`src/rtl/alu_sub.sv`:
```
// Pipelined subtract slice: rd = rs1 - rs2 with zero/neg/borrow/ovf flags, one cycle latency.
// Optional build macro ALU_SUB_SAT_EN saturates rd on signed overflow instead of wrapping.
module alu_sub #(
  parameter int WIDTH = 32
) (
  input  logic             clk,
  input  logic             rst_n,
  input  logic             in_valid,
  input  logic [WIDTH-1:0] rs1,
  input  logic [WIDTH-1:0] rs2,
  output logic [WIDTH-1:0] rd,
  output logic             out_valid,
  output logic             zero,
  output logic             neg,
  output logic             borrow,
  output logic             ovf
);

  localparam int MSB = WIDTH - 1;

  logic [WIDTH:0]   sum_next;
  logic [WIDTH-1:0] diff_next;
  logic [WIDTH-1:0] result_next;
  logic             borrow_next;
  logic             ovf_next;
  logic             zero_next;
  logic             neg_next;

  // Carry-out of rs1 + ~rs2 + 1 is the inverse of the unsigned borrow.
  assign sum_next    = {1'b0, rs1} + {1'b0, ~rs2} + {{WIDTH{1'b0}}, 1'b1};
  assign diff_next   = sum_next[WIDTH-1:0];
  assign borrow_next = ~sum_next[WIDTH];
  assign ovf_next    = (rs1[MSB] ^ rs2[MSB]) & (diff_next[MSB] ^ rs1[MSB]);

`ifdef ALU_SUB_SAT_EN
  logic [WIDTH-1:0] sat_next;

  // Overflow direction follows the sign of the minuend.
  assign sat_next    = rs1[MSB] ? {1'b1, {(WIDTH-1){1'b0}}} : {1'b0, {(WIDTH-1){1'b1}}};
  assign result_next = ovf_next ? sat_next : diff_next;
`else
  assign result_next = diff_next;
`endif

  assign zero_next = ~|result_next;
  assign neg_next  = result_next[MSB];

  always_ff @(posedge clk or negedge rst_n) begin
    if (!rst_n) begin
      rd        <= '0;
      out_valid <= 1'b0;
      zero      <= 1'b0;
      neg       <= 1'b0;
      borrow    <= 1'b0;
      ovf       <= 1'b0;
    end else begin
      out_valid <= in_valid;
      if (in_valid) begin
        rd     <= result_next;
        zero   <= zero_next;
        neg    <= neg_next;
        borrow <= borrow_next;
        ovf    <= ovf_next;
      end
    end
  end

endmodule

```
`config.mk`:
```
export PLATFORM = asap7
export DESIGN_NAME = alu_sub
export DESIGN_NICKNAME = d
export VERILOG_FILES = /design/src/rtl/alu_sub.sv
export SDC_FILE = /design/constraint.sdc
export NUM_CORES = 1
export LEC_CHECK = 0
export BUFFER_PORTS_ARGS = -buffer_cell BUFx2_ASAP7_75t_R
export CAP_MARGIN = 20
export CORE_MARGIN = 0.5
export CORE_UTILIZATION = 42
export CORNER = BC
export DETAILED_ROUTE_END_ITERATION = 7
export HOLD_SLACK_MARGIN = 12.0
export PLACE_DENSITY = 0.76
export SLEW_MARGIN = 20
export SYNTH_ARGS = -nofsm -noshare
export SYNTH_HDL_FRONTEND = slang
export SYNTH_SLANG_ARGS = --single-unit
```
`constraint.sdc`:
```
# times in ps, capacitances in fF
create_clock -name clk -period 321 [get_ports clk]
set_input_delay 64.2 -clock clk [delete_from_list [all_inputs] [get_ports clk]]
set_output_delay 64.2 -clock clk [all_outputs]
set_load 2 [all_outputs]
```
==> results of run 1 <==
==> cell families after synthesis <==
group | Yosys count
and+or+nand+nor | 155
AOI/OAI and AO/OA | 130
buffers and inverters | 84
xor gates and xnor gates | 57
DFF | 36
adders and majority gates | 23
other | 1
==> cells in the mapped netlist (all sizes together) (2+ instances only) <==
master / instances
NOR2: 14
AO22: 3
AND4: 10
OA31: 3
AND3: 26
NOR3: 4
AOI21: 3
AO211: 5
XNOR2: 51
DFFASRHQN: 36
AO32: 9
INV: 73
NAND2: 23
OA211: 7
XOR2: 6
AND5: 4
MAJ: 22
OA21: 29
AO21: 41
OR3: 8
AO221: 14
AND2: 54
OAI21: 2
OR4: 2
AO31: 9
OR2: 10
BUF: 11
==> per-stage QoR <==
stage                     total power, W  util (%)  instances
after global placement         0.0006617     55.49        781
after CTS                      0.0007873     56.13        789
after global routing           0.0008102     56.19        790
after floorplan                0.0005101         -        521
final                          0.0007861     56.19        790
after detailed placement       0.0006680     55.49        781
==> final timing paths <==
kind / slack, ps / end / cells past startpoint / from
worst max register to register: 237 / borrow / 2 / borrow
max in group asynchronous: 255 / rd[29] / 1 / rst_n
worst min-delay path: 40 / out_valid / 1 / rst_n
min in group clk: 40 / rd[23] / 1 / rd[23]
worst max-delay path: 6 / zero / 13 / rs2[0]
worst min register to register: 40 / rd[23] / 1 / rd[23]
==> where the power goes <==
part           internal [W]  leakage, nW  switching (W)
logic              0.000257         43.6       0.000211
registers          0.000186         4.30      0.0000114
clock network     0.0000618        0.723      0.0000596
total              0.000504         48.7       0.000282
==> layout make-up <==
| cell class | instances | area [um^2] |
|---|---|---|
| Clock buffer | 6 | 0.7436 |
| Clock inverter | 2 | 0.1604 |
| Fill cell | 775 | 62.39 |
| Inverter | 73 | 3.339 |
| Multi-Input combinational cell | 365 | 43.22 |
| Sequential cell | 36 | 13.65 |
| Tap cell | 88 | 2.566 |
| Tie cell | 36 | 1.575 |
| Timing Repair Buffer | 184 | 14.78 |
==> registers in the layout, summed over array words and instances (netlist names) <==
name       count
rd            32
borrow         1
out_valid      1
ovf            1
zero           1
==> what timing repair did <==
| action | in CTS | in global routing |
|---|---|---|
| pin swaps | 2 | 2 |
| endpoints found under the setup margin | 1 | 1 |
| setup buffers | 0 | 1 |
| gates resized for setup | 1 | 0 |
==> layer usage <==
| metal | up-vias | GRT usage, % | part of all wire (%) |
|---|---|---|---|
| M1 | 2063 | - | - |
| M4 | 71 | 1.224 | 7.7 |
| M2 | 2791 | 20.56 | 37 |
| M6 | 0 | 0 | 0 |
| M3 | 278 | 20.42 | 51 |
| M7 | - | 0 | 0 |
| M5 | 0 | 2.203 | 3.4 |
==> metrics.md, run 1 <==
| Metric | Value |
|---|---|
| CTS Hold Bufs | 0 |
| WL M2 | 476 um |
| Vias in the first global route | approximately 5k |
| Via count | around 5.2k |
| Largest family of logic cells by synthesized area | compound AO/OA/AOI/OAI gates |
| ANT nets after route | 0 |
| Max frequency | between 3000 and 4000 MHz |
| Final setup margin | around 5.7 ps |
| Finished Cell Area | between 80 and 90 um^2 |
| Full die area | roughly 170 um^2 |
| Pin slew with the least headroom to its limit | ~130 ps |
| Total track usage | approximately 9% |
| M3 Wirelength | about 660 um |
| Synth top area share | 22.40% |
| Most frequent cells in the layout | BUFx2 (102), BUFx3 (79), INVx1 (72) |
| Routed WL | ~1300 um |
| Complex-gate fraction of the synthesized area | 26.73% |
| Post-Syn Area | just over 60 um^2 |
| Main area contributors after synthesis | DFFASRHQNx1 (22%), XNOR2x2 (12%), AND2x2 (7.3%) |
| CTS tree | built |
| DRT iter0 DRCs | roughly 100 |
| Clk Latency, worst-skew pair | slightly above 40 ps |
| Final HPWL DP | around 1100 um |
| Main synth FF type | DFFASRHQNx1 |
| Seq/Total Area, Yosys | between 20% and 30% |
| I/O Pins | 104 |
| Die X | 13.04 um |
| PwrDens | roughly 9800 nW/um^2 |
| Max Slew Vio Count | 0 |
| Layout Nets | 769 |
| First-pass GRT wire length | 2078 um |
| Place WS | -45.39 ps |
| Critical path peak fanout | 4 |
| Grt ovf | 0 |
| Starting Density | between 40% and 50% |
| CTS Buf Count | 5 |
| Hold Violations, Final | 0 |
| Setup Viol. Count Final | 0 |
| Max-slew headroom | approximately three fifths |
| Leading area contributor after synthesis | DFFASRHQNx1 |
| Critical Path AT | ~340 ps |
| # DRC | 0 |
| DR vias/cell | around 6.6 |
| Clock buffer depth | 2 |
| WS Path Type | input port to register |
| TNS Setup | 0 ps |
| DRT Pass-1 Iters | 4 |
| Adder-Cell Fraction of Synth Area | between 5 and 6% |
| Worst path slowest cell | AND5x1 |
| Leak | around 49 nW |
| CP most frequent cell | AND5x1 |
| Unrepaired setup endpoints after global routing | false |
| Delay-heaviest family, CP | compound AO/OA/AOI/OAI gates |
| Largest net degree at the start of global routing | 57 |
| CP max stage delay | 30 ps |
| Setup crit end kind | register |
| Simple logic cell fraction of the synthesized area | 23.86% |
| Ys Warns | 1 |
| Most common cell after layout, fill and taps aside | BUFx2 |
| Hold WC Path Type | input port to asynchronous set/reset pin |
| Register bit count reported by yosys | 36 |
| Critical path data required time | ~350 ps |
| Ratio of cells with drive above 1 in the final layout | 55.84% |
| Final Cycle Share | between 90% and 100% |
| Drt wl/cell | ~1.6 um |
| Clock root buffer | BUFx4 |
| Synth cell types | 43 |
| Die Height | ~13 um |
| Cell Rows | 44 |
| XOR/XNOR share of the synthesized area | 15.17% |
| PortBufs | 103 |
| Ys async rst share | between 90% and 100% |
| Worst hold slack | 39.59 ps |
| Placed Area | just under 80 um^2 |
| Cell chain of the critical path | BUFx3 -> INVx11 -> NOR2x2 -> FAx1 -> AO22x1 -> OA221x2 -> AO221x2 -> AO21x1 -> XNOR2x2 -> AND5x1 -> AND5x1 -> AND5x1 -> AO32x2 |
| H-tree lvl count | 2 |
| WP buf/inv | 2 |
| Gate Count Post-Synth | roughly 500 |
| Area Growth Syn to Fin | 31.35% |
| Min cycle time layout | between 300 and 400 ps |
| Worst Skew | 0 ps |
| Clock sinks | 36 |
| Startpoint types | input port |
| Peak VDD IR | 2572 uV |
| GPL Wtd Cong | about 0.54 |
| Status | finished, final reports clean |
| Average size of a mapped cell | ~0.13 um^2 |
| CTS clk-pin slew, worst paths | between 15 and 20 ps |
| DR WL M4 | just under 100 um |
| Max cap viols | 0 |
| Diode count | 0 |
| Core Area | roughly 140 um^2 |
No activity file was read; power rests on OpenSTA's default activity.
==> run 2: changes to the inputs <==
Settings changed: CORE_UTILIZATION 42 to 51, PLACE_DENSITY 0.76 to 0.87.
==> metrics.md, run 2 (same netlist as run 1, synthesis figures left out) <==
| Metric | Value |
|---|---|
| Status | finished, final reports clean |
| Most frequent cells in the layout | BUFx2 (102), BUFx3 (77), INVx1 (72) |
| PortBufs | 103 (unchanged) |
| Die X | 11.93 um (-8.5%) |
| Largest Register | rd |
| H-tree lvl count | 2 (unchanged) |
| Setup Viol. Count Final | 0 (unchanged) |
| Clock buffer depth | 2 (unchanged) |
| Clock sinks | 36 (unchanged) |
| DR vias/cell | 6.754 (+2.5%) |
| CTS clk-pin slew, worst paths | 15 ps (-2 ps) |
| Hold WC Path Type | input port to asynchronous set/reset pin |
| Max reg flops | 32 (unchanged) |
| WP buf/inv | 2 (unchanged) |
| Grt ovf | 0 (unchanged) |
| GPL Wtd Cong | 0.5545 (+2.3%) |
| Via count | 5,261 (+1.1%) |
| Worst hold slack | 40.62 ps (+1.033 ps) |
| Delay-heaviest family, CP | compound AO/OA/AOI/OAI gates |
| Area Growth Syn to Fin | 30.60% |
| Total track usage | 11.18% (+1.9 points) |
| Diode count | 0 (unchanged) |
| Peak VDD IR | 6648 uV (+160%) |
| Layout Nets | 767 (-0.26%) |
| Critical path peak fanout | 4 (unchanged) |
| Largest net degree at the start of global routing | 57 (unchanged) |
| Startpoint types | input port |
| DRT iter0 DRCs | 106 (+2.9%) |
| Die Height | 11.93 um (-8.5%) |
| I/O Pins | 104 (unchanged) |
| Max Slew Vio Count | 0 (unchanged) |
| Full die area | 142.3 um^2 (-16%) |
| CTS Buf Count | 5 (unchanged) |
| DRT Pass-1 Iters | 4 (unchanged) |
| Drt wl/cell | 1.635 um (+1.2%) |
| Ratio of cells with drive above 1 in the final layout | 55.65% (-0.19 points) |
| CP most frequent cell | AND5x1 |
| Final HPWL DP | 1121 um (-0.58%) |
| Critical path data required time | 348 ps (about the same) |
| Starting Density | 51.98% (+9.2 points) |
| Max frequency | 3141 MHz (-0.97%) |
| Critical Path AT | 345 ps (+2 ps) |
| ANT nets after route | 0 (unchanged) |
| Unrepaired setup endpoints after global routing | false |
| Cell Rows | 40 (-9.1%) |
| Clk Latency, worst-skew pair | 40 ps (about the same) |
| CTS Hold Bufs | 0 (unchanged) |
| Most common cell after layout, fill and taps aside | BUFx2 |
| Clock root buffer | BUFx4 |
| Worst path slowest cell | AND5x1 |
| Final Cycle Share | 99.18% (+0.96 points) |
| CP max stage delay | 30 ps (about the same) |
| PwrDens | 9822 nW/um^2 (about the same) |
| Max-slew headroom | 58.63% (-1.2 points) |
| Vias in the first global route | 5,032 (+1.6%) |
| TNS Setup | 0 ps (unchanged) |
| CTS tree | built |
| Max cap viols | 0 (unchanged) |
| Cell chain of the critical path | BUFx3 -> INVx11 -> NOR2x2 -> FAx1 -> AO22x1 -> OA221x2 -> AO221x2 -> AO21x1 -> XNOR2x2 -> AND5x1 -> AND5x1 -> AND5x1 -> AO32x2 |
| WS Path Type | input port to register |
| # DRC | 0 (unchanged) |
| Pin slew with the least headroom to its limit | 132.4 ps (+3.781 ps) |
| Setup crit end kind | register |
| Hold Violations, Final | 0 (unchanged) |
| Core Area | 117.2 um^2 (-18%) |
| First-pass GRT wire length | 2094 um (+0.77%) |
| Min cycle time layout | 318.4 ps (+3.091 ps) |
| Routed WL | 1274 um (-0.23%) |
| Worst Skew | 0 ps (unchanged) |
| Leak | 48.46 nW (-0.40%) |
==> run 2: changes by cell type in the layout (fill, tap and decap cells not counted), sizes merged <==
cell,previous run,this run
BUF,190,189
INV,75,73
==> run 2: final timing paths <==
kind                            cells past startpoint  slack, ps         to    from
worst min-delay path                                1         41  out_valid   rst_n
worst max-delay path                               13          3       zero  rs2[0]
max in group asynchronous                           1        255       zero   rst_n
worst max register to register                      2        237     rd[24]  rd[24]
worst min register to register                      1         42     rd[12]  rd[12]
min in group clk                                    1         42     rd[12]  rd[12]
==> run 2: worst reg2reg max path, delay by kind of cell, from the launching register on <==
kind | cells | stage delay, ps
flops | 1 | 46
compound gates | 1 | 15
simple gates | 1 | 11
==> run 2: stage by stage <==
step                      setup WS [ps]  cells  cell area, um^2   power, W  util (%)
after global placement           -40.04    771            78.62  0.0006582     67.06
final                             2.643    779            79.58  0.0007816     67.89
after detailed placement         -44.89    771            78.62  0.0006664     67.06
after CTS                         4.668    779            79.58  0.0007819     67.89
after floorplan                  -7.760    521            62.66  0.0005101         -
after global routing              1.461    779            79.58  0.0008063     67.89
==> run 2: repair_timing <==
action | CTS | global route
setup buffers | 1 | 0
gates resized for setup | 1 | 0
endpoints found under the setup margin | 1 | 0
==> run 2: per-layer routing <==
layer,wire [um],global-route usage (%),vias to the layer above
M1,-,-,2057
M2,438,24.56,2785
M3,672,25.04,339
M4,119,1.642,80
M5,43,2.733,0
M6,0,0,0
M7,0,0,-
==> run 2: power by group <==
group          internal (W)  total, W  switching (W)
Sequential         0.000186  0.000198      0.0000118
Combinational      0.000256  0.000467       0.000211
Clock             0.0000651  0.000117      0.0000517
Total              0.000507  0.000782       0.000275
==> run 2: final cells by class <==
| class | instances | area (um^2) |
|---|---|---|
| Sequential cell | 36 | 13.65 |
| Multi-Input combinational cell | 365 | 43.22 |
| Tap cell | 80 | 2.333 |
| Fill cell | 592 | 37.65 |
| Timing Repair Buffer | 182 | 14.61 |
| Tie cell | 36 | 1.575 |
| Inverter | 73 | 3.339 |
| Clock buffer | 7 | 0.8602 |
==> run 3: changes to the inputs <==
Settings changed: CORE_UTILIZATION 51 to 52, CTS_BUF_LIST set to BUFx8_ASAP7_75t_R, PLACE_DENSITY 0.87 to 0.89.
==> metrics.md, run 3 (same netlist as run 1, synthesis figures left out) <==
| Metric | Value |
|---|---|
| Final HPWL DP | 1113 um (-0.73%) |
| GPL Wtd Cong | 0.5498 (-0.85%) |
| Largest net degree at the start of global routing | 57 (unchanged) |
| Max Slew Vio Count | 0 (unchanged) |
| PwrDens | 10,250 nW/um^2 (+4.3%) |
| WL M2 | 445 um (+1.6%) |
| Placed insts | 767 (-0.52%) |
| DRT Pass-1 Iters | 4 (unchanged) |
| First-pass GRT wire length | 2083 um (-0.53%) |
| Ratio of cells with drive above 1 in the final layout | 55.67% (about the same) |
| CTS tree | built |
| Hold WC Path Type | register to register |
| ANT nets after route | 0 (unchanged) |
| CTS clk-pin slew, worst paths | 10 ps (-5 ps) |
| Layout Nets | 765 (-0.26%) |
| Starting Density | 53.85% (+1.9 points) |
| Fillers | 550 (-7.1%) |
| Die Height | 11.82 um (-0.89%) |
| Worst Skew | 0 ps (unchanged) |
| Grt ovf | 0 (unchanged) |
| Hold Path Origin | rd[23] |
| Core Area | 113.2 um^2 (-3.5%) |
| Routed WL | 1269 um (-0.39%) |
| I/O Pins | 104 (unchanged) |
| Clk Latency, worst-skew pair | 35 ps (-5 ps) |
| Leak | 48.77 nW (+0.64%) |
| # DRC | 0 (unchanged) |
| Total track usage | 11.18% (about the same) |
| Full die area | 139.8 um^2 (-1.8%) |
| Setup Viol. Count Final | 0 (unchanged) |
| H-tree lvl count | 2 (unchanged) |
| Most common cell after layout, fill and taps aside | BUFx2 |
| R2R Setup Slk | 236 ps (about the same) |
| Worst r2r src | rd[4] |
| Startpoint types | input port |
| Hold-critical path depth | 1 |
| DR WL M4 | 126 um (+5.9%) |
| WS Path Type | input port to register |
| Area Growth Syn to Fin | 30.94% |
| Clock sinks | 36 (unchanged) |
| Min cycle time layout | 317.6 ps (-0.7874 ps) |
| Pin slew with the least headroom to its limit | 129.7 ps (-2.662 ps) |
| Critical path peak fanout | 4 (unchanged) |
| Diode count | 0 (unchanged) |
| Max frequency | 3149 MHz (+0.25%) |
| Drt wl/cell | 1.637 um (+0.12%) |
| Non-Filler Instances | 775 (-0.51%) |
| Max cap viols | 0 (unchanged) |
| Critical path data required time | 342 ps (-6 ps) |
| Most frequent cells in the layout | BUFx2 (102), BUFx3 (74), INVx1 (72) |
| Vias in the first global route | 5,021 (-0.22%) |
| Peak VDD IR | 7478 uV (+12%) |
| Critical Path AT | 339 ps (-6 ps) |
| Max-slew headroom | 59.46% (+0.83 points) |
| Via count | 5,225 (-0.68%) |
| Clock buffer depth | 2 (unchanged) |
| Status | finished, final reports clean |
| Hold EP | rd[23] |
| Final Cycle Share | 98.93% (-0.25 points) |
| PortBufs | 103 (unchanged) |
| CTS Buf Count | 5 (unchanged) |
| Die X | 11.82 um (-0.89%) |
| TNS Setup | 0 ps (unchanged) |
| Reg area | 13.65 um^2 (unchanged) |
| Largest Register | rd |
| Cell Rows | 39 (-2.5%) |
| Hold Violations, Final | 0 (unchanged) |
| M3 Wirelength | 648 um (-3.6%) |
| DR vias/cell | 6.742 (-0.17%) |
| Multi-input gate area | 43.23 um^2 (about the same) |
| Setup crit end kind | register |
| R2R Path End | rd[4] |
| Max reg flops | 32 (unchanged) |
| DRT iter0 DRCs | 111 (+4.7%) |
| Clock root buffer | BUFx8 |
| R2r worst-path depth | 2 (unchanged) |
-- run 3: cell types whose count changed in the layout (fill, tap and decap cells not counted), sizes merged --
cell,delta
BUF,-2
-- run 3: power by group --
part           switching, W  internal, W
combinational      0.000211     0.000255
sequential        0.0000115     0.000187
clock             0.0000544    0.0000982
-- run 3: how the worst max path moves through the flow --
| stage | slack [ps] | startpoint | cells after the start | endpoint |
|---|---|---|---|---|
| 6_report | 3 | rs2[0] | 13 | zero |
| 5_1_grt | -0.4 | rs2[0] | 13 | zero |
| 4_1_cts | 0.9 | rs2[0] | 13 | zero |
| 3_5_place_dp | -45 | rs2[0] | 13 | zero |
| 3_3_place_gp | -40 | rs2[0] | 13 | zero |
| 2_1_floorplan | -8 | rs2[0] | 12 | zero |
-- run 3: metrics by stage --
stage | worst slack (ps) | util (%) | instance area [um^2] | total power, W | hold WS [ps]
floorplan | -7.760 | - | 62.66 | 0.0005101 | 38.00
global placement | -39.96 | 69.27 | 78.38 | 0.0006570 | 39.57
detailed placement | -44.91 | 69.27 | 78.38 | 0.0006648 | 40.10
CTS | 0.8867 | 70.42 | 79.68 | 0.0008167 | 40.59
global route | -0.4467 | 70.51 | 79.78 | 0.0008422 | 41.82
finish | 3.431 | 70.51 | 79.78 | 0.0008175 | 41.19
-- run 3: layer usage --
metal | global-route usage, % | up-vias | share of wire (%)
M1 | - | 2053 | -
M2 | 25.15 | 2742 | 35
M3 | 24.65 | 362 | 51
M4 | 1.631 | 68 | 9.9
M5 | 2.734 | 0 | 3.8
M6 | 0 | 0 | 0
M7 | 0 | - | 0
-- run 3: layout make-up --
class	count	share of cell area, %
clock buffer	7	1.535
inverter	73	4.185
multi-input combinational	365	54.18
sequential	36	17.11
tap	78	2.851
tie	36	1.974
timing repair buffer	180	18.17
-- run 3: timing repair --
item                                    4_1_cts  5_1_grt
pin swaps                                     6        4
gates resized for setup                       3        1
endpoints found under the setup margin        1        1
hold buffers                                  0        0
setup buffers                                 0        1
-- run 3: critical path: stages --
cell	delay (ps)
BUFx6f	12
INVx11	5
NOR2x2	8
FAx1	20
AO22x2	27
OA221x2	26
AO221x2	29
AO221x1	26
XNOR2x1	12
AND5x1	31
AND5x1	27
AND5x1	26
AO32x2	21
